Note: the PDK is modified. The flow below ran on ASAP7 with modified .lib files, in which the cells' delays, pin capacitances and power were randomly rescaled. The results are therefore not those of the original ASAP7. The other PDK files (.lef, .gds, wire RC) are unchanged.

File: src/rtl/queue_access_arbiter.sv
// Round-robin arbitrated access to one shared FIFO register-array queue.
// One push or pop per cycle; pop data returns registered, one cycle after grant.
module queue_access_arbiter #(
    parameter int NUM_REQ = 4,
    parameter int DATA_W  = 8,
    parameter int DEPTH   = 16,
    parameter int ID_W    = 2,
    parameter int PTR_W   = 4
) (
    input  logic                      clk,
    input  logic                      rst,
    input  logic [NUM_REQ-1:0]        req,
    input  logic [NUM_REQ-1:0]        op_wr,
    input  logic [NUM_REQ*DATA_W-1:0] wdata,
    output logic [NUM_REQ-1:0]        gnt,
    output logic                      rd_valid,
    output logic [DATA_W-1:0]         rd_data,
    output logic [ID_W-1:0]           rd_id,
    output logic [PTR_W:0]            count,
    output logic                      full,
    output logic                      empty
);

    logic [DATA_W-1:0]  mem_q [DEPTH];

    logic [PTR_W-1:0]   wr_ptr_q, wr_ptr_d;
    logic [PTR_W-1:0]   rd_ptr_q, rd_ptr_d;
    logic [PTR_W:0]     count_q,  count_d;
    logic [ID_W-1:0]    last_q,   last_d;
    logic               rv_q,     rv_d;
    logic [DATA_W-1:0]  rdata_q,  rdata_d;
    logic [ID_W-1:0]    rid_q,    rid_d;

    logic [NUM_REQ-1:0] elig;
    logic               hit;
    logic [ID_W-1:0]    win;
    int                 idx;
    logic               commit;
    logic               push;
    logic               pop;
    logic [DATA_W-1:0]  wsel;

    assign full  = (count_q == (PTR_W+1)'(DEPTH));
    assign empty = (count_q == '0);

    // A request only competes if its operation can complete this cycle.
    assign elig = req
                & ~(op_wr & {NUM_REQ{full}})
                & ~(~op_wr & {NUM_REQ{empty}});

    always_comb begin
        hit = 1'b0;
        win = '0;
        idx = 0;
        for (int k = 1; k <= NUM_REQ; k++) begin
            idx = int'(last_q) + k;
            if (idx >= NUM_REQ) begin
                idx = idx - NUM_REQ;
            end
            if (!hit && elig[ID_W'(idx)]) begin
                hit = 1'b1;
                win = ID_W'(idx);
            end
        end
    end

    assign commit = hit & rst;
    assign push   = commit & op_wr[win];
    assign pop    = commit & ~op_wr[win];
    assign wsel   = wdata[int'(win)*DATA_W +: DATA_W];

    always_comb begin
        gnt = '0;
        if (commit) begin
            gnt[win] = 1'b1;
        end
    end

    always_comb begin
        wr_ptr_d = wr_ptr_q;
        rd_ptr_d = rd_ptr_q;
        count_d  = count_q;
        last_d   = last_q;
        rv_d     = 1'b0;
        rdata_d  = rdata_q;
        rid_d    = rid_q;
        if (commit) begin
            last_d = win;
        end
        if (push) begin
            wr_ptr_d = wr_ptr_q + 1'b1;
            count_d  = count_q + 1'b1;
        end
        if (pop) begin
            rd_ptr_d = rd_ptr_q + 1'b1;
            count_d  = count_q - 1'b1;
            rv_d     = 1'b1;
            rdata_d  = mem_q[rd_ptr_q];
            rid_d    = win;
        end
    end

    always_ff @(posedge clk) begin
        if (!rst) begin
            wr_ptr_q <= '0;
            rd_ptr_q <= '0;
            count_q  <= '0;
            last_q   <= ID_W'(NUM_REQ - 1);
            rv_q     <= 1'b0;
            rdata_q  <= '0;
            rid_q    <= '0;
        end else begin
            wr_ptr_q <= wr_ptr_d;
            rd_ptr_q <= rd_ptr_d;
            count_q  <= count_d;
            last_q   <= last_d;
            rv_q     <= rv_d;
            rdata_q  <= rdata_d;
            rid_q    <= rid_d;
        end
    end

    // Storage is deliberately left out of reset.
    always_ff @(posedge clk) begin
        if (push) begin
            mem_q[wr_ptr_q] <= wsel;
        end
    end

    assign rd_valid = rv_q;
    assign rd_data  = rdata_q;
    assign rd_id    = rid_q;
    assign count    = count_q;

endmodule

File: config.mk
export PLATFORM = asap7
export DESIGN_NAME = queue_access_arbiter
export DESIGN_NICKNAME = d
export VERILOG_FILES = /design/src/rtl/queue_access_arbiter.sv
export SDC_FILE = /design/constraint.sdc
export NUM_CORES = 1
export LEC_CHECK = 0
export BUFFER_PORTS_ARGS = -buffer_cell BUFx2_ASAP7_75t_R
export CAP_MARGIN = 10
export CORE_UTILIZATION = 60
export CORNER = WC
export CTS_CLUSTER_DIAMETER = 30
export DETAILED_ROUTE_END_ITERATION = 10
export GPL_TIMING_DRIVEN = 0
export HOLD_SLACK_MARGIN = 15.0
export PLACE_DENSITY = 0.81
export REMOVE_ABC_BUFFERS = 1
export SLEW_MARGIN = 30
export SYNTH_ARGS = -nofsm -noshare
export SYNTH_HDL_FRONTEND = slang
export SYNTH_SLANG_ARGS = --single-unit
export WC_NLDM_LIB_FILES = /design/modified/asap7sc7p5t_AO_RVT_SS_nldm_211120.lib /design/modified/asap7sc7p5t_INVBUF_RVT_SS_nldm_220122.lib /design/modified/asap7sc7p5t_OA_RVT_SS_nldm_211120.lib /design/modified/asap7sc7p5t_SIMPLE_RVT_SS_nldm_211120.lib /design/modified/asap7sc7p5t_SEQ_RVT_SS_nldm_220123.lib
File: constraint.sdc
# times in ps, capacitances in fF
create_clock -name clk -period 1250 [get_ports clk]
set_input_delay 0 -clock clk [delete_from_list [all_inputs] [get_ports clk]]
set_output_delay 0 -clock clk [all_outputs]
set_load 1 [all_outputs]
File: asap7_excerpts/config.mk
# From asap7/config.mk (excerpt)
# A value set with ?= is a default, which the design's own settings replace.
export DONT_USE_CELLS          = *x1p*_ASAP7* *xp*_ASAP7*
export DONT_USE_CELLS          += SDF* ICG*
export IO_PLACER_H             ?= M4
export IO_PLACER_V             ?= M5
export MIN_ROUTING_LAYER       ?= M2
export MIN_CLK_ROUTING_LAYER   ?= M4
export MAX_ROUTING_LAYER       ?= M7
File: asap7_excerpts/tech.lef
# From asap7/lef/asap7_tech_1x_201209.lef (excerpt)
LAYER M2
  TYPE ROUTING ;
  DIRECTION HORIZONTAL ;
  WIDTH 0.018 ;
  PITCH 0.045 0.036 ;
END M2
LAYER M3
  TYPE ROUTING ;
  DIRECTION VERTICAL ;
  PITCH 0.036 ;
  WIDTH 0.018 ;
END M3
LAYER M4
  TYPE ROUTING ;
  DIRECTION HORIZONTAL ;
  PITCH 0.048 ;
  WIDTH 0.024 ;
END M4
LAYER M5
  TYPE ROUTING ;
  DIRECTION VERTICAL ;
  PITCH 0.048 ;
  WIDTH 0.024 ;
END M5
LAYER M6
  TYPE ROUTING ;
  DIRECTION HORIZONTAL ;
  PITCH 0.064 ;
  WIDTH 0.032 ;
END M6
LAYER M7
  TYPE ROUTING ;
  DIRECTION VERTICAL ;
  PITCH 0.064 ;
  WIDTH 0.032 ;
  TYPE ROUTING ;
  DIRECTION VERTICAL ;
END M7
# From asap7/lef/asap7sc7p5t_28_R_1x_220121a.lef (excerpt)
SITE asap7sc7p5t
  CLASS CORE ;
  SIZE 0.054 BY 0.270 ;
END asap7sc7p5t
File: asap7_excerpts/setRC.tcl
# From asap7/setRC.tcl (excerpt)
# kohm/um and fF/um, for estimates until the routed wires are extracted.
set_layer_rc -layer M2 -resistance 4.62311E-02 -capacitance 1.84542E-01
set_layer_rc -layer M3 -resistance 3.63251E-02 -capacitance 1.53955E-01
set_layer_rc -layer M4 -resistance 2.03083E-02 -capacitance 1.89434E-01
set_layer_rc -layer M5 -resistance 1.93005E-02 -capacitance 1.71593E-01
set_layer_rc -layer M6 -resistance 1.18619E-02 -capacitance 1.76146E-01
set_layer_rc -layer M7 -resistance 1.25311E-02 -capacitance 1.47030E-01
set_wire_rc -signal -resistance 3.23151E-02 -capacitance 1.73323E-01
set_wire_rc -clock -resistance 5.13971E-02 -capacitance 1.44549E-01
File: asap7_excerpts/modified/cells.lib
/* modified .lib: these are not the original PDK's values */
/* An excerpt, not the whole library; the values are the modified ones that the flow read. Cells:
   for some kinds of gate, the type with the most instances after synthesis of run 1. It also covers
   part of the worst setup path after synthesis of run 1. Delay tables are given for some arcs of
   that path, cut to the rows and columns near its slews and loads. Of an arc's conditions, only
   those that set its delay on the path are kept. Further tables are examples, with their first few
   index points only. All files have the units and conditions of the first. Everything else is left
   out. */
/* /design/modified/asap7sc7p5t_AO_RVT_SS_nldm_211120.lib (modified) */
library (asap7sc7p5t_AO_RVT_SS_nldm_211120) {
  delay_model : table_lookup;
  capacitive_load_unit (1,ff);
  leakage_power_unit : "1pW";
  time_unit : "1ps";
  voltage_unit : "1V";
  nom_voltage : 0.63;
  lu_table_template (delay_template_7x7_x1) {
    variable_1 : input_net_transition;
    variable_2 : total_output_net_capacitance;
  }
  cell (AO21x1_ASAP7_75t_R) {
    area : 0.08748;
    leakage_power () {
      value : 813.741;
    }
    pin (Y) {
      direction : output;
      function : "(A1 * A2) + (B)";
    }
    pin (A1) {
      direction : input;
      capacitance : 0.483636;
    }
    pin (A2) {
      direction : input;
      capacitance : 0.496557;
    }
    pin (B) {
      direction : input;
      capacitance : 0.497393;
    }
  }
  cell (AOI22x1_ASAP7_75t_R) {
    area : 0.1458;
    pin (Y) {
      direction : output;
      function : "(!A1 * !B1) + (!A1 * !B2) + (!A2 * !B1) + (!A2 * !B2)";
      timing () {
        related_pin : "A2";
        timing_sense : negative_unate;
        timing_type : combinational;
        when : "(A1 * !B1 * B2)";
        cell_rise (delay_template_7x7_x1) {
          index_1 ("5, 10, 20");
          index_2 ("0.72, 1.44, 2.88, 5.76");
          values ( \
            "12.6665, 16.225, 23.19, 36.943", \
            "13.6219, 17.2094, 24.2623, 37.9767", \
            "15.7796, 19.3901, 26.3849, 40.235" \
          );
        }
      }
    }
    pin (A1) {
      direction : input;
      capacitance : 0.928397;
    }
    pin (A2) {
      direction : input;
      capacitance : 1.05476;
    }
    pin (B1) {
      direction : input;
      capacitance : 0.84706;
    }
    pin (B2) {
      direction : input;
      capacitance : 0.976049;
    }
  }
}
/* /design/modified/asap7sc7p5t_INVBUF_RVT_SS_nldm_220122.lib (modified) */
library (asap7sc7p5t_INVBUF_RVT_SS_nldm_211120) {
  lu_table_template (delay_template_7x7_x1) {
    variable_1 : input_net_transition;
    variable_2 : total_output_net_capacitance;
  }
  cell (BUFx2_ASAP7_75t_R) {
    area : 0.0729;
    leakage_power () {
      value : 905.232;
    }
    pin (Y) {
      direction : output;
      function : "A";
      timing () {
        related_pin : "A";
        timing_sense : positive_unate;
        timing_type : combinational;
        cell_rise (delay_template_7x7_x1) {
          index_1 ("5, 10");
          index_2 ("1.44, 2.88");
          values ( \
            "17.8172, 21.6845", \
            "19.2021, 23.0867" \
          );
        }
      }
    }
    pin (A) {
      direction : input;
      capacitance : 0.400135;
    }
  }
  cell (INVx1_ASAP7_75t_R) {
    area : 0.04374;
    leakage_power () {
      value : 516.225;
    }
    pin (Y) {
      direction : output;
      function : "!A";
      timing () {
        related_pin : "A";
        timing_sense : negative_unate;
        timing_type : combinational;
        cell_fall (delay_template_7x7_x1) {
          index_1 ("20, 40, 80");
          index_2 ("2.88, 5.76, 11.52");
          values ( \
            "15.5256, 24.4604, 42.2637", \
            "20.4315, 29.3584, 47.1221", \
            "28.1778, 39.2602, 57.1896" \
          );
        }
      }
    }
    pin (A) {
      direction : input;
      capacitance : 0.526677;
    }
  }
}
/* /design/modified/asap7sc7p5t_OA_RVT_SS_nldm_211120.lib (modified) */
library (asap7sc7p5t_OA_RVT_SS_nldm_211120) {
  lu_table_template (delay_template_7x7_x1) {
    variable_1 : input_net_transition;
    variable_2 : total_output_net_capacitance;
  }
  power_lut_template (power_template_7x7_x1) {
    variable_1 : input_transition_time;
    variable_2 : total_output_net_capacitance;
  }
  cell (OA211x2_ASAP7_75t_R) {
    area : 0.11664;
    leakage_power () {
      value : 1055.02;
    }
    pin (Y) {
      direction : output;
      function : "(A1 * B * C) + (A2 * B * C)";
      timing () {
        related_pin : "B";
        timing_sense : positive_unate;
        timing_type : combinational;
        when : "(A1 * !A2 * C)";
        cell_rise (delay_template_7x7_x1) {
          index_1 ("10, 20, 40");
          index_2 ("1.44, 2.88");
          values ( \
            "20.9347, 24.3263", \
            "22.3088, 25.697", \
            "25.0041, 28.3819" \
          );
        }
      }
      internal_power () {
        related_pin : "C";
        when : "(!A1 * A2 * B)";
        rise_power (power_template_7x7_x1) {
          index_1 ("5, 10, 20");
          index_2 ("1.44, 2.88");
          values ( \
            "0.122573, 0.125786", \
            "0.121997, 0.125219", \
            "0.120982, 0.12446" \
          );
        }
      }
    }
    pin (A1) {
      direction : input;
      capacitance : 0.398216;
    }
    pin (A2) {
      direction : input;
      capacitance : 0.423635;
    }
    pin (B) {
      direction : input;
      capacitance : 0.321149;
    }
    pin (C) {
      direction : input;
      capacitance : 0.330137;
    }
  }
}
/* /design/modified/asap7sc7p5t_SIMPLE_RVT_SS_nldm_211120.lib (modified) */
library (asap7sc7p5t_SIMPLE_RVT_SS_nldm_211120) {
  lu_table_template (delay_template_7x7_x1) {
    variable_1 : input_net_transition;
    variable_2 : total_output_net_capacitance;
  }
  power_lut_template (power_template_7x7_x1) {
    variable_1 : input_transition_time;
    variable_2 : total_output_net_capacitance;
  }
  cell (AND2x2_ASAP7_75t_R) {
    area : 0.08748;
    leakage_power () {
      value : 1219.57;
    }
    pin (Y) {
      direction : output;
      function : "(A * B)";
    }
    pin (A) {
      direction : input;
      capacitance : 0.487771;
    }
    pin (B) {
      direction : input;
      capacitance : 0.534523;
    }
  }
  cell (AND4x2_ASAP7_75t_R) {
    area : 0.11664;
    pin (Y) {
      direction : output;
      function : "(A * B * C * D)";
      timing () {
        related_pin : "C";
        timing_sense : positive_unate;
        timing_type : combinational;
        cell_rise (delay_template_7x7_x1) {
          index_1 ("5, 10, 20, 40");
          index_2 ("1.44, 2.88, 5.76");
          values ( \
            "26.7752, 30.6196, 36.8963", \
            "27.4233, 31.2767, 37.554", \
            "28.527, 32.3693, 38.652", \
            "30.578, 34.4257, 40.6708" \
          );
        }
      }
    }
    pin (A) {
      direction : input;
      capacitance : 0.601591;
    }
    pin (B) {
      direction : input;
      capacitance : 0.556058;
    }
    pin (C) {
      direction : input;
      capacitance : 0.552102;
    }
    pin (D) {
      direction : input;
      capacitance : 0.571366;
    }
  }
  cell (FAx1_ASAP7_75t_R) {
    area : 0.20412;
    leakage_power () {
      value : 2500.44;
    }
    pin (CON) {
      direction : output;
      function : "(!A * !B) + (!A * !CI) + (!B * !CI)";
      timing () {
        related_pin : "CI";
        timing_sense : negative_unate;
        timing_type : combinational;
        when : "(!A * B)";
        cell_rise (delay_template_7x7_x1) {
          index_1 ("10, 20, 40");
          index_2 ("1.44, 2.88, 5.76");
          values ( \
            "28.3435, 41.8945, 68.8653", \
            "30.3217, 43.9407, 70.8808", \
            "34.7046, 48.4619, 75.3024" \
          );
        }
      }
    }
    pin (SN) {
      direction : output;
      function : "(A * B * !CI) + (A * !B * CI) + (!A * B * CI) + (!A * !B * !CI)";
    }
    pin (A) {
      direction : input;
      capacitance : 1.29469;
    }
    pin (B) {
      direction : input;
      capacitance : 1.41662;
    }
    pin (CI) {
      direction : input;
      capacitance : 1.075;
    }
  }
  cell (NAND2x1_ASAP7_75t_R) {
    area : 0.08748;
    leakage_power () {
      value : 428.358;
    }
    pin (Y) {
      direction : output;
      function : "(!A) + (!B)";
      timing () {
        related_pin : "A";
        timing_sense : negative_unate;
        timing_type : combinational;
        cell_rise (delay_template_7x7_x1) {
          index_1 ("20, 40");
          index_2 ("0.72, 1.44");
          values ( \
            "18.6964, 23.1111", \
            "24.8835, 29.9395" \
          );
        }
      }
      internal_power () {
        related_pin : "B";
        rise_power (power_template_7x7_x1) {
          index_1 ("5, 10, 20");
          index_2 ("0.72, 1.44, 2.88");
          values ( \
            "0.140899, 0.145306, 0.148512", \
            "0.135112, 0.14063, 0.144452", \
            "0.130619, 0.133595, 0.139167" \
          );
        }
      }
    }
    pin (A) {
      direction : input;
      capacitance : 0.702923;
    }
    pin (B) {
      direction : input;
      capacitance : 0.702577;
    }
  }
  cell (NOR2x1_ASAP7_75t_R) {
    area : 0.08748;
    leakage_power () {
      value : 1068.5;
    }
    pin (Y) {
      direction : output;
      function : "(!A * !B)";
      timing () {
        related_pin : "A";
        timing_sense : negative_unate;
        timing_type : combinational;
        cell_rise (delay_template_7x7_x1) {
          index_1 ("5, 10");
          index_2 ("0.72, 1.44, 2.88");
          values ( \
            "7.39069, 9.85524, 14.7306", \
            "8.2557, 10.7385, 15.6339" \
          );
        }
      }
    }
    pin (A) {
      direction : input;
      capacitance : 0.742762;
    }
    pin (B) {
      direction : input;
      capacitance : 0.754967;
    }
  }
  cell (OR3x1_ASAP7_75t_R) {
    area : 0.08748;
    leakage_power () {
      value : 1021.48;
    }
    pin (Y) {
      direction : output;
      function : "(A) + (B) + (C)";
      timing () {
        related_pin : "C";
        timing_sense : positive_unate;
        timing_type : combinational;
        cell_fall (delay_template_7x7_x1) {
          index_1 ("10, 20, 40");
          index_2 ("1.44, 2.88");
          values ( \
            "27.397, 32.3737", \
            "28.4959, 33.4616", \
            "30.5117, 35.4604" \
          );
        }
      }
    }
    pin (A) {
      direction : input;
      capacitance : 0.571146;
    }
    pin (B) {
      direction : input;
      capacitance : 0.531339;
    }
    pin (C) {
      direction : input;
      capacitance : 0.531881;
    }
  }
  cell (XNOR2x2_ASAP7_75t_R) {
    area : 0.16038;
    leakage_power () {
      value : 1311.98;
    }
    pin (Y) {
      direction : output;
      function : "(A * B) + (!A * !B)";
      timing () {
        related_pin : "A";
        timing_sense : positive_unate;
        timing_type : combinational;
        when : "B";
        cell_rise (delay_template_7x7_x1) {
          index_1 ("5, 10");
          index_2 ("1.44, 2.88, 5.76");
          values ( \
            "17.0797, 20.2318, 25.678", \
            "17.7885, 20.9417, 26.3885" \
          );
        }
      }
    }
    pin (A) {
      direction : input;
      capacitance : 0.721753;
    }
    pin (B) {
      direction : input;
      capacitance : 0.687033;
    }
  }
}
/* /design/modified/asap7sc7p5t_SEQ_RVT_SS_nldm_220123.lib (modified) */
library (asap7sc7p5t_SEQ_RVT_SS_nldm_220123) {
  lu_table_template (delay_template_7x7) {
    variable_1 : input_net_transition;
    variable_2 : total_output_net_capacitance;
  }
  power_lut_template (passive_power_template_7x1) {
    variable_1 : input_transition_time;
  }
  cell (DFFHQNx1_ASAP7_75t_R) {
    area : 0.2916;
    leakage_power () {
      value : 2077.84;
    }
    pin (QN) {
      direction : output;
      function : "IQN";
      timing () {
        related_pin : "CLK";
        timing_sense : non_unate;
        timing_type : rising_edge;
        cell_rise (delay_template_7x7) {
          index_1 ("5, 10");
          index_2 ("0.72, 1.44, 2.88");
          values ( \
            "55.1148, 61.2278, 71.2374", \
            "56.5604, 62.6692, 72.6836" \
          );
        }
      }
    }
    pin (CLK) {
      direction : input;
      capacitance : 0.451104;
      internal_power () {
        when : "(!D * !QN)";
        fall_power (passive_power_template_7x1) {
          index_1 ("5, 10");
          values ( \
            "0.397146, 0.395295" \
          );
        }
      }
    }
    pin (D) {
      direction : input;
      capacitance : 0.529973;
    }
    ff (IQN,IQNN) {
      clocked_on : "CLK";
      next_state : "!D";
    }
  }
}
Results with the modified .lib:
==> Word-level counts from Yosys, hierarchy flattened <==
Memory sizes are Yosys's and may differ from the RTL's. A register that Yosys moved wholly into a read port is not among the register bits.
Cells that the tools add are included.
{ "totals": {"reg_bits": 18, "output_inout_bits": 22, "mem_count": 1, "mem_bits_rw": 128, "wordCells": 86} }
{ "mem_list": {"columns": ["name", "words", "width", "read_ports", "rd_ports_with_merged_regs", "write_ports", "line", "text"], "rows": [
  ["mem_q", 16, 8, 1, 1, 1, "24", "logic [DATA_W-1:0] mem_q [DEPTH];"]
]} }
{ "classes": {"reduce_logical": 10, "bitwise": 11, "n_mux": 34, "n_addsub": 12, "eq_ne": 1, "n_shift": 1, "magnitude_cmp": 10} }
{ "op_table": {"columns": ["op", "count"], "rows": [
  ["$shiftx 32x6->8", 1],
  ["$mux 1", 17],
  ["$and 4x4->4", 4],
  ["$lt 2x4->1 const B", 4],
  ["$mux 2", 8],
  ["$not 4->4", 3],
  ["$bmux 1 s2", 5],
  ["$mux 5", 2],
  ["$ge 3x3->1 const B", 3],
  ["$add 4x1->4 const B", 2],
  ["$sub 2x1->2 const B", 4],
  ["$add 2x2->3 const B", 2],
  ["$add 5x1->5 const B", 1],
  ["$eq 5x5->1 const B", 1],
  ["$logic_not 5->1", 1],
  ["$sub 5x1->5 const B", 1],
  ["$add 2x3->4 const B", 1],
  ["$ge 4x3->1 const B", 1],
  ["$logic_and 1x1->1", 4],
  ["$logic_not 1->1", 4],
  ["$mux 4", 1],
  ["$add 2x1->3 const B", 1],
  ["$and 1x1->1", 3],
  ["$lt 2x3->1 const B", 1],
  ["4 further kinds", 4]
]} }

==> Longest topological paths before layout <==
Gate-level depths: netlist of run 1.
{ "depth": {"ltp_word": 23, "depth_mapped": 16, "depth_no_buf": 12} }

==> Least setup slack after synthesis of run 1 <==
Ideal clock, no wire load.
{ "synth_timing": {"path_kind": "reg2reg", "startpoint": "register count_q[2], in the netlist count[2]", "endpoint": "register count_q[1], in the netlist count[1]", "setup_time_ps": 21.4, "path_buffers": 5, "path_slack_ps": 760.0, "t_arrival_ps": 468.5, "period_less_slack_ps": 490.0, "stages_incl_launch_ff": 16, "required_ps": 1228.6, "path_cell_list": "DFFHQNx1 -> BUFx4f -> AND4x2 -> BUFx6f -> AOI21x1 -> OR3x1 -> OR4x1 -> BUFx2 -> OA211x2 -> AOI22x1 -> INVx1 -> BUFx2 -> FAx1 -> NAND2x1 -> OA211x2 -> BUFx2"} }
{ "synth_between": {"elab_chain_len": 23, "word_cells_on_any_way": 42, "classes_between": "1 x eq/ne; 23 x mux; 10 x bitwise; 8 x reduce/logical"} }
{ "synth_rtl": {"columns": ["element", "line", "text"], "rows": [
  ["from (decl)", "28", "logic [PTR_W:0] count_q, count_d;"],
  ["from (signal assigned)", "115", "count_q <= count_d;"],
  ["$eq 5x5->1", "43", "assign full = (count_q == (PTR_W+1)'(DEPTH));"],
  ["$and 4x4->4", "48", "& ~(op_wr & {NUM_REQ{full}})"],
  ["$not 4->4", "48", null],
  ["$and 4x4->4", "48", null],
  ["$and 4x4->4 (*)", "49", "& ~(~op_wr & {NUM_REQ{empty}});"],
  ["$bmux 1 s2", "60", "if (!hit && elig[ID_W'(idx)]) begin"],
  ["$mux 1 (implied by the code) (2 in a row)", "60", null],
  ["$mux 1", "60", null],
  ["[7 not listed]", null, null],
  ["$logic_and 1x1->1", "60", null],
  ["$mux 2", "60", null],
  ["$bmux 1 s2", "69", "assign pop = commit & ~op_wr[win];"],
  ["$mux 1 (implied by the code)", "69", null],
  ["$not 1->1", "69", null],
  ["$and 1x1->1 (*)", "69", null],
  ["named net pop", "40", "logic pop;"],
  ["$mux 5 / $reduce_bool 2->1 (equally long branches)", null, null]
]} }
The timed path passes the listed nets; every way through them passes the cells marked *. The select of a mux whose other input is x is not followed.
A chain may end at the register's enable or synchronous reset.

==> Worst setup path after layout of run 1 <==
{ "layout_timing": {"startpoint": "register count_q[4], in the netlist count[4]", "endpoint": "register count_q[4], in the netlist count[4]"} }
{ "layout_between": {"elab_chain_len": 23, "word_cells_on_any_way": 45, "classes_between": "2 x add/sub; 1 x eq/ne; 24 x mux; 10 x bitwise; 8 x reduce/logical"} }
{ "layout_rtl": {"columns": ["element", "line"], "rows": [
  ["$eq 5x5->1", "43"],
  ["$and 4x4->4", "48"],
  ["$not 4->4", "48"],
  ["$and 4x4->4", "48"],
  ["$and 4x4->4", "49"],
  ["$bmux 1 s2", "60"],
  ["$mux 1 (implied by the code) (2 in a row)", "60"],
  ["$mux 1", "60"],
  ["[6 not listed]", null],
  ["$logic_not 1->1", "60"],
  ["$logic_and 1x1->1", "60"],
  ["$mux 2", "60"],
  ["$bmux 1 s2", "68, 69"],
  ["$mux 1 (implied by the code)", "68, 69"],
  ["$not 1->1", "69"],
  ["$and 1x1->1", "69"],
  ["$mux 5 / $reduce_bool 2->1 (equally long branches)", null]
]} }
Parallel ways exist; a longest one is shown, timed or not. The select of a mux whose other input is x is not followed.

==> Cells and area after synthesis of run 1, for the excerpt's cell types <==
{ "synth_cell_usage": {"columns": ["lib_cell", "count", "total_area_um2"], "rows": [
  ["DFFHQNx1", 154, 44.906],
  ["NAND2x1", 128, 11.197],
  ["INVx1", 95, 4.155],
  ["OA211x2", 85, 9.914],
  ["AO21x1", 77, 6.736],
  ["NOR2x1", 74, 6.474],
  ["BUFx2", 62, 4.520],
  ["OR3x1", 40, 3.499],
  ["AND2x2", 31, 2.712],
  ["XNOR2x2", 7, 1.123],
  ["AND4x2", 6, 0.700],
  ["AOI22x1", 2, 0.292],
  ["FAx1", 1, 0.204],
  ["types not in the excerpt (26)", 203, 26.900],
  ["all cells", 965, 123.332]
]} }

==> Cell delays on the worst setup path before layout of run 1 <==
Ideal clock, no wire load.
{ "synth_path_start": {"path_kind": "reg2reg", "launch_clock_arrival_ps": 0.0} }
{ "synth_path_arcs": {"columns": ["lib_cell", "arc", "edge_in_out", "input_transition_ps", "load_fF", "cell_delay_ps"], "rows": [
  ["DFFHQNx1", "CLK -> QN", "rise -> rise", 0.0, 0.75, 53.9],
  ["BUFx4f", "A -> Y", "rise -> rise", 22.8, 5.11, 24.6],
  ["AND4x2", "C -> Y", "rise -> rise", 17.7, 2.61, 31.4],
  ["BUFx6f", "A -> Y", "rise -> rise", 18.2, 7.48, 22.8],
  ["AOI21x1", "B -> Y", "rise -> fall", 17.5, 0.53, 9.3],
  ["OR3x1", "C -> Y", "fall -> fall", 14.5, 2.79, 32.5],
  ["OR4x1", "D -> Y", "fall -> fall", 21.4, 1.42, 36.3],
  ["BUFx2", "A -> Y", "fall -> fall", 16.4, 5.33, 31.4],
  ["OA211x2", "B -> Y", "fall -> fall", 24.4, 1.78, 31.5],
  ["AOI22x1", "A2 -> Y", "fall -> rise", 13.7, 2.14, 21.4],
  ["INVx1", "A -> Y", "rise -> fall", 39.3, 4.67, 25.8],
  ["BUFx2", "A -> Y", "fall -> fall", 33.4, 5.15, 35.4],
  ["FAx1", "CI -> CON", "fall -> rise", 23.9, 2.03, 36.8],
  ["FAx1", "CON -> SN", "rise -> fall", 64.9, 0.68, 20.9],
  ["NAND2x1", "A -> Y", "fall -> rise", 28.0, 0.32, 18.6],
  ["OA211x2", "B -> Y", "rise -> rise", 17.8, 0.40, 19.6],
  ["BUFx2", "A -> Y", "rise -> rise", 8.0, 0.53, 16.2]
]} }
{ "synth_capture": {"t_arrival_ps": 468.5, "required_ps": 1228.6, "path_slack_ps": 760.0} }

Results with the modified .lib:
==> results of run 1 <==
## per-layer routing
| metal | vias up | part of all wire (%) | global-route usage, % |
|---|---|---|---|
| M7 | - | 0 | 0 |
| M1 | 3333 | - | - |
| M5 | 0 | 1.7 | 2.17 |
| M2 | 4429 | 38 | 22.7 |
| M6 | 0 | 0 | 0 |
| M3 | 375 | 51 | 22.1 |
| M4 | 36 | 9.3 | 3.02 |
## sequential cells by signal, summed over array words and instances, names as in the netlist
| register | flops |
|---|---|
| rd_valid | 1 |
| rd_id | 2 |
| rd_data | 8 |
| rd_ptr_q | 4 |
| mem_q | 128 |
| wr_ptr_q | 4 |
| last_q | 2 |
| count | 5 |
## repair_timing
item                      CTS  global route
hold endpoints to repair  154             3
hold buffers               45             3
setup buffers               0             0
## cells by family (layout without fill, tap and decap cells)
| family | after synthesis | count (layout) | synth area share [%] |
|---|---|---|---|
| AO/OA/AOI/OAI | 274 | 274 | 26.0 |
| XOR/XNOR | 8 | 8 | 1.04 |
| adder cells (fa/ha/maj) | 1 | 1 | 0.166 |
| buffers and inverters | 183 | 245 | 10.4 |
| flip-flops | 154 | 154 | 36.4 |
| AND/OR/NAND/NOR | 345 | 345 | 25.9 |
## cells in the final DEF, fill, tap and decap left out, types with 7 or more instances in the layout
| cell | instances |
|---|---|
| OA21x2 | 8 |
| AND3x1 | 28 |
| OR2x2 | 10 |
| NAND2x1 | 128 |
| AO211x2 | 9 |
| AND2x2 | 31 |
| BUFx2 | 111 |
| AO21x1 | 77 |
| XNOR2x2 | 7 |
| OA31x2 | 8 |
| OA211x2 | 85 |
| INVx1 | 94 |
| OR3x1 | 40 |
| OAI21x1 | 69 |
| DFFHQNx1 | 152 |
| NOR2x1 | 74 |
| BUFx10 | 19 |
## critical path, cell delays in order (launching register included)
cell and delay (ps):
DFFHQNx1 124, NOR2x1 23, AO21x2 34, AOI211x1 22, AO221x1 81, AOI221x1 60
AOI22x1 74, INVx1 77, FAx1 59, NOR2x1 16, AOI22x1 19, OR3x1 17
AND3x1 18, BUFx2 17
## per-stage QoR
step / setup slack, ps / total power (µW)
6_report: 588 / 562
3_3_place_gp: 499 / 407
5_1_grt: 558 / 581
4_1_cts: 590 / 562
2_1_floorplan: 644 / 359
3_5_place_dp: 600 / 418
## worst paths after layout
check	endpoint	depth (start not counted)	slack, ps	startpoint
worst min register to register	mem_q[9][5]	1	53	mem_q[9][5]
worst max register to register	count[4]	13	588	count[4]
worst max-delay path	count[4]	13	588	count[4]
worst min-delay path	mem_q[12][1]	6	16	wdata[25]
## report_power, final
part / internal [µW] / switching [µW]
clock network: 88.0 / 44.0
registers: 140 / 20.3
logic: 128 / 141
## final cells by class
| class | instances | share of cell area [%] |
|---|---|---|
| timing repair buffer | 118 | 7.20 |
| sequential | 154 | 33.8 |
| multi-input combinational | 628 | 49.3 |
| inverter | 95 | 3.13 |
| clock inverter | 10 | 0.658 |
| tap | 104 | 2.28 |
| clock buffer | 22 | 3.65 |
==> flow_summary.json, run 1 <==
{
  "final_cell_area_um2": 133,
  "rsz0062_at_grt": "no",
  "synth_top_flop_cell": "DFFHQNx1",
  "firstDrtPassIters": 4,
  "period_share_pct": 53.0,
  "vias_per_cell": 7.23,
  "port-buffer-count": 63,
  "m4_length_um": 206,
  "ys_seq_elements": 154,
  "n_antenna_cell": 0,
  "crit_path_end_kind": "flip-flop",
  "cts.sinks": 154,
  "tns_ps": 0,
  "dpl.hpwl_um": 1490,
  "start_kind": "flip-flop",
  "finalClockSkew_ps": 6.74,
  "wl_m2_um": 843,
  "fin_cells": 1131,
  "worstPathArrival_ps": 730,
  "slew_viol_final": 0,
  "hold_violations": 0,
  "die_h_um": 16.3,
  "cp_max_fo": 17,
  "hp-class": "input port to flip-flop",
  "wire_per_inst_um": 1.96,
  "multi_input_area_um2": 65.6,
  "grt_max_degree": 35,
  "yosysMostFrequentCell": "DFFHQNx1",
  "numCtsBuffers": 17,
  "crit_type": "flip-flop to flip-flop",
  "grt_pass1_vias": 7560,
  "max_freq_mhz": 1510,
  "status": "finished clean",
  "drive_gt1_share_pct": 32.5,
  "ys_seq_area_share_pct": 36.4,
  "power_density_nw_per_um2": 4230,
  "whs_ps": 15.9,
  "ir_drop_mv": 1.57,
  "drt-total-wl_um": 2220,
  "static-leakage-power_uw": 0.927,
  "dpl_cell_area_um2": 124,
  "regArea_um2": 45.0,
  "die_x_um": 16.3,
  "drc_errors": 0,
  "required_ps": 1317,
  "clk_path_buf_depth": 2,
  "route.m3.wl_um": 1130,
  "synth.avg_cell_area_um2": 0.128,
  "ios": 64,
  "core_area_um2": 201,
  "grt_pass1_wl_um": 3580,
  "ys_top_cells_by_count": "DFFHQNx1 (154), NAND2x1 (128), INVx1 (95)",
  "htreeDepth": 4,
  "synthCells": 965,
  "fillCellCount": 1054,
  "drtIter0Drc": 178,
  "clkSlewWorstSetupHoldPaths_ps": 17,
  "place_inst": 1051,
  "globalplace.congestion": 0.582,
  "synth_top_area_share_pct": 36.4,
  "cts_tree": "done",
  "netlist_area_um2": 123,
  "die_area_um2": 267,
  "yosys.area.top_type": "DFFHQNx1",
  "netlist_top_cells_area": "DFFHQNx1 (36%), NAND2x1 (9.1%), OA211x2 (8.0%)",
  "grt_usage_pct": 10.3,
  "post-route-util_pct": 66.2,
  "clk_latency_ps": 82,
  "start_util_pct": 61.4,
  "ctsResizeCount": 0,
  "syn2layout_area_growth_pct": 7.87,
  "timing.final.crit_period_ps": 662,
  "root_buffer": "BUFx4",
  "async_reset_ff_share_pct": 0,
  "setup_viol": 0,
  "vias": 8173,
  "ys_types": 39,
  "worstMarginPinSlew_ps": 169,
  "fin_nets": 1057,
  "maxCapViolCount": 0,
  "ant_nets": 0,
  "slew_headroom_pct": 47.3,
  "rows": 52,
  "grt_overflow": 0,
  "yosysWarnings": 1
}
No activity file was read; power rests on OpenSTA's default activity.
==> run 2: changes to the inputs <==
--- a/config.mk
+++ b/config.mk
@@ -5,6 +5,7 @@
 export SDC_FILE = /design/constraint.sdc
 export NUM_CORES = 1
 export LEC_CHECK = 0
+export ABC_AREA = 1
 export BUFFER_PORTS_ARGS = -buffer_cell BUFx2_ASAP7_75t_R
 export CAP_MARGIN = 10
 export CORE_UTILIZATION = 60
==> constraint.sdc (replaced) <==
# times in ps, capacitances in fF
create_clock -name clk -period 665 [get_ports clk]
set_input_delay 0 -clock clk [delete_from_list [all_inputs] [get_ports clk]]
set_output_delay 0 -clock clk [all_outputs]
set_load 1 [all_outputs]
Results with the modified .lib:
==> flow_summary.json, run 2 <==
{
  "status": "finished clean",
  "ff2ff_path_depth": 25,
  "largest_register_ffs": 128,
  "fin_nets": 1200,
  "ys_types": 34,
  "top_register": "mem_q",
  "drc_errors": 0,
  "clk_path_buf_depth": 2,
  "port-buffer-count": 63,
  "grt_overflow": 0,
  "rsz0062_at_grt": "no",
  "hold_violations": 0,
  "m4_length_um": 302,
  "grt_usage_pct": 12.1,
  "setup_ws_ps": 64.1,
  "drt-total-wl_um": 2750,
  "post-route-util_pct": 69.3,
  "hp-class": "input port to flip-flop",
  "route.m3.wl_um": 1410,
  "worstMarginPinSlew_ps": 211,
  "place_ws_ps": 170,
  "yosysMostFrequentCell": "AO21x1",
  "synthCells": 1026,
  "finalClockSkew_ps": 5.44,
  "yosys.area.top_type": "DFFHQNx1",
  "synth_top_area_share_pct": 35.3,
  "ys_seq_elements": 154,
  "ys_top_cells_by_count": "AO21x1 (175), OAI21x1 (170), DFFHQNx1 (154)",
  "netlist_area_um2": 127,
  "slew_headroom_pct": 34.2,
  "grt_pass1_wl_um": 4310,
  "crit_path_end_kind": "flip-flop",
  "clkSlewWorstSetupHoldPaths_ps": 17,
  "ir_drop_mv": 3.37,
  "start_kind": "flip-flop",
  "setup_viol": 0,
  "dpl.hpwl_um": 1670,
  "vias_per_cell": 7.37,
  "max_freq_mhz": 1660,
  "firstDrtPassIters": 4,
  "grt_max_degree": 42,
  "worstPathArrival_ps": 674,
  "drive_gt1_share_pct": 30.8,
  "die_x_um": 16.6,
  "multi_input_area_um2": 69.2,
  "power_uw": 1200,
  "start_util_pct": 61.2,
  "rows": 53,
  "period_share_pct": 90.4,
  "ios": 64,
  "ant_nets": 0,
  "cp_max_fo": 16,
  "numCtsBuffers": 17,
  "htreeDepth": 4,
  "fillCellCount": 1003,
  "netlist_top_cells_area": "DFFHQNx1 (35%), OAI21x1 (16%), AO21x1 (12%)",
  "yosysWarnings": 1,
  "min_path_cells": 8,
  "synth.avg_cell_area_um2": 0.124,
  "globalplace.congestion": 0.550,
  "slew_viol_final": 0,
  "static-leakage-power_uw": 1.08,
  "clk_latency_ps": 81,
  "syn2layout_area_growth_pct": 13.2,
  "cts.sinks": 154,
  "vias": 9407,
  "final_cell_mix": "BUFx2 (177), AO21x1 (175), OAI21x1 (170)",
  "drtIter0Drc": 168,
  "crit_type": "flip-flop to flip-flop",
  "die_area_um2": 274,
  "cts_tree": "done",
  "required_ps": 739,
  "grt_pass1_vias": 8510,
  "timing.final.crit_period_ps": 601,
  "n_antenna_cell": 0,
  "wire_per_inst_um": 2.15,
  "core_area_um2": 208,
  "final_common_cell": "BUFx2",
  "root_buffer": "BUFx4",
  "async_reset_ff_share_pct": 0,
  "ctsResizeCount": 0,
  "regArea_um2": 45.0,
  "ys_seq_area_share_pct": 35.3,
  "cts_setup_buffers": 0,
  "maxCapViolCount": 0,
  "synth_top_flop_cell": "DFFHQNx1",
  "die_h_um": 16.6,
  "power_density_nw_per_um2": 8360,
  "wl_m2_um": 974
}
-- run 2: cell count changes after synthesis, moves of 55 or more --
cell,previous run,this run
AO21x1,77,175
NAND2x1,128,0
NOR2x1,74,129
OA211x2,85,0
OAI21x1,69,170
-- run 2: power breakdown --
group	switching, µW	internal (µW)
clock	83.5	196
sequential	25.7	256
combinational	342	300
-- run 2: stage by stage --
step / cells / hold slack [ps] / TNS [ps] / area (µm²)
after floorplan: 947 / -2.12 / 0 / 119
after global placement: 1116 / 39.1 / -927 / 126
after detailed placement: 1130 / 39.8 / 0 / 129
after CTS: 1276 / 16.7 / 0 / 144
after global routing: 1276 / 17.1 / 0 / 144
final: 1276 / 18.7 / 0 / 144
-- run 2: logic make-up after synthesis --
group | after synthesis | share of synthesized area, %
AOI/OAI and AO/OA | 395 | 32.2
and+or+nand+nor | 287 | 21.4
buffers and inverters | 184 | 10.3
DFF | 154 | 35.3
xor gates and xnor gates | 5 | 0.630
adders and majority gates | 1 | 0.160
-- run 2: worst paths after layout --
check / endpoint / from / slack, ps
max reg2reg: mem_q[12][3] / count[0] / 64
min: count[0] / req[1] / 19
max: mem_q[12][3] / count[0] / 64
min reg2reg: mem_q[3][7] / mem_q[3][7] / 52
-- run 2: final cells by class --
class / instances / share of cell area, %
Clock buffer: 26 / 4.04
Clock inverter: 6 / 0.699
Inverter: 105 / 3.28
Multi-Input combinational cell: 688 / 48.1
Sequential cell: 154 / 31.2
Tap cell: 106 / 2.15
Timing Repair Buffer: 191 / 10.5
-- run 2: layer usage --
metal | GRT usage, % | vias to the layer above | part of all wire, %
M6 | 0 | 0 | 0
M4 | 2.18 | 63 | 11
M7 | 0 | - | 0
M2 | 28.2 | 5050 | 35
M5 | 2.68 | 0 | 2.1
M3 | 25.6 | 651 | 51
M1 | - | 3643 | -
-- run 2: critical path, cell delays in order (launching register included) --
cell and delay [ps]:
DFFHQNx1 79, NAND2x2 28, NOR3x2 22, NOR2x1 11, OAI21x1 11, BUFx2 20
NOR2x1 8, OAI21x1 11, BUFx2 23, OAI21x1 12, BUFx2 25, OAI21x1 8
BUFx2 19, OAI21x1 17, BUFx2 28, NOR2x1 9, OAI21x1 6, BUFx2 22
OAI21x1 13, AND2x2 22, AND3x2 37, AND3x1 79, AND2x2 28, BUFx2 18
NOR2x1 6, BUFx2 20
-- run 2: what timing repair did --
item,in CTS,in global routing
setup endpoints to repair,0,0
hold buffers,114,0
hold endpoints to repair,134,0
==> run 3: changes to the inputs <==
--- a/config.mk
+++ b/config.mk
@@ -8,13 +8,12 @@
 export ABC_AREA = 1
 export BUFFER_PORTS_ARGS = -buffer_cell BUFx2_ASAP7_75t_R
 export CAP_MARGIN = 10
-export CORE_UTILIZATION = 60
+export CORE_UTILIZATION = 30
 export CORNER = WC
 export CTS_CLUSTER_DIAMETER = 30
 export DETAILED_ROUTE_END_ITERATION = 10
 export GPL_TIMING_DRIVEN = 0
 export HOLD_SLACK_MARGIN = 15.0
-export PLACE_DENSITY = 0.81
 export REMOVE_ABC_BUFFERS = 1
 export SLEW_MARGIN = 30
 export SYNTH_ARGS = -nofsm -noshare
Results with the modified .lib:
==> flow_summary.json, run 3 (synthesis results as in run 2) <==
{
  "largest_register_ffs": 128,
  "cts_tree": "done",
  "die_x_um": 22.6,
  "wire_per_inst_um": 2.20,
  "grt_pass1_vias": 8393,
  "syn2layout_area_growth_pct": 14.4,
  "final_common_cell": "BUFx2",
  "crit_path_end_kind": "flip-flop",
  "whs_ps": 20.0,
  "start_kind": "flip-flop",
  "static-leakage-power_uw": 1.07,
  "worstMarginPinSlew_ps": 197,
  "dpl.hpwl_um": 1840,
  "regArea_um2": 45.0,
  "dpl_cell_area_um2": 130,
  "required_ps": 727,
  "period_share_pct": 85.1,
  "slowest_delay_ps": 79,
  "maxCapViolCount": 0,
  "critPathTopFamily": "simple AND/OR/NAND/NOR gates",
  "drive_gt1_share_pct": 31.2,
  "firstDrtPassIters": 4,
  "max_freq_mhz": 1770,
  "pwr-share-seq_pct": 24.8,
  "worstPathArrival_ps": 627,
  "slowest_stage": "DFFHQNx1",
  "grt_max_degree": 37,
  "drt-total-wl_um": 2920,
  "globalplace.congestion": 0.547,
  "finalClockSkew_ps": 6.18,
  "final_cell_mix": "BUFx2 (185), AO21x1 (175), OAI21x1 (170)",
  "crit_type": "flip-flop to flip-flop",
  "vias_per_cell": 6.93,
  "min_path_cells": 8,
  "setup_ws_ps": 99.2,
  "root_buffer": "BUFx4",
  "crit_cells": 21,
  "fillCellCount": 1926,
  "ir_drop_mv": 2.75,
  "crit_buf_inv": 6,
  "status": "finished clean",
  "htreeDepth": 4,
  "cp_max_fo": 17,
  "die_area_um2": 510,
  "p_sw_uw": 465,
  "drc_errors": 0,
  "ff2ff_path_depth": 21,
  "clkSlewWorstSetupHoldPaths_ps": 17,
  "fin_nets": 1207,
  "n_antenna_cell": 0,
  "cp_cell_sequence": "NAND2x2 > NOR3x2 > NOR2x1 > OAI21x1 > BUFx2 > NOR2x1 > NOR2x1 > BUFx2 > AND4x2 > BUFx2 > NOR2x1 > OAI21x1 > BUFx2 > OAI21x1 > BUFx2 > AND3x4 > AND2x4 > AND3x1 > OAI21x1 > BUFx2 > OAI21x1",
  "rows": 75,
  "timing.final.crit_period_ps": 566,
  "drtIter0Drc": 218,
  "numCtsBuffers": 17,
  "clk_path_buf_depth": 2,
  "rsz0062_at_grt": "no",
  "slew_headroom_pct": 38.3,
  "place_ws_ps": 164,
  "slew_viol_final": 0,
  "grt_overflow": 0,
  "die_h_um": 22.6,
  "swShare_pct": 40.5,
  "hp-class": "input port to flip-flop",
  "start_util_pct": 30.6,
  "cts_setup_buffers": 0,
  "vias": 9195,
  "grt_pass1_wl_um": 4460,
  "multi_input_area_um2": 69.2,
  "clk_latency_ps": 82,
  "hold_violations": 0,
  "top_register": "mem_q",
  "ant_nets": 0,
  "clock_power_share_pct": 18.9,
  "ios": 64,
  "cts.sinks": 154,
  "setup_viol": 0,
  "final_cell_area_um2": 146,
  "power_density_nw_per_um2": 7900,
  "grt_usage_pct": 6.97,
  "cpMostUsedCell": "BUFx2",
  "core_area_um2": 416,
  "p_int_uw": 683,
  "ctsResizeCount": 0,
  "port-buffer-count": 63,
  "combPwrFrac_pct": 56.4
}
run 3: worst min-delay path, cell delays in order:
cell,delay [ps]
BUFx2,20
OAI21x1,7
OAI21x1,8
AND2x4,13
NOR2x2,9
AND3x1,17
AND3x1,13
AOI21x1,7
run 3: area by class of cell:
class                      instances  share of cell area [%]
tap                              150                    3.01
inverter                         105                    3.25
clock inverter                    14                    1.94
multi-input combinational        688                    47.6
timing repair buffer             198                    11.0
clock buffer                      18                    2.39
sequential                       154                    30.9
run 3: layer usage:
| metal | wire length [µm] | global-route usage [%] | vias up |
|---|---|---|---|
| M4 | 196 | 1.44 | 55 |
| M3 | 1470 | 14.7 | 370 |
| M1 | - | - | 3657 |
| M5 | 57 | 1.41 | 2 |
| M2 | 1190 | 16.1 | 5111 |
| M7 | 0 | 0 | - |
| M6 | 0 | 0 | 0 |
run 3: what timing repair did:
| action | in CTS | in global routing |
|---|---|---|
| setup endpoints to repair | 0 | 0 |
| endpoints found under the hold margin | 127 | 0 |
| hold buffers | 122 | 0 |
run 3: through the flow:
stage | std cells | utilization, % | total power, µW | TNS [ps]
6_report | 1327 | 35.0 | 1150 | 0
5_1_grt | 1327 | 35.0 | 1190 | 0
4_1_cts | 1327 | 35.0 | 1150 | 0
3_5_place_dp | 1173 | 31.4 | 859 | 0
3_3_place_gp | 1160 | 30.7 | 805 | -1192
2_1_floorplan | 947 | - | 690 | 0
run 3: power by group through the flow:
stage          clock (µW)  combinational, µW  sequential (µW)
5_1_grt               226                679              287
4_1_cts               219                650              285
2_1_floorplan           0                398              292
6_report              217                648              285
3_3_place_gp            0                504              301
3_5_place_dp            0                569              290
run 3: worst paths after layout:
check	from	to	slack, ps
hold / removal	op_wr[0]	last_q[1]	20
setup reg to reg	count[0]	mem_q[15][0]	99
hold reg to reg	mem_q[3][1]	mem_q[3][1]	52
setup / recovery	count[0]	mem_q[15][0]	99
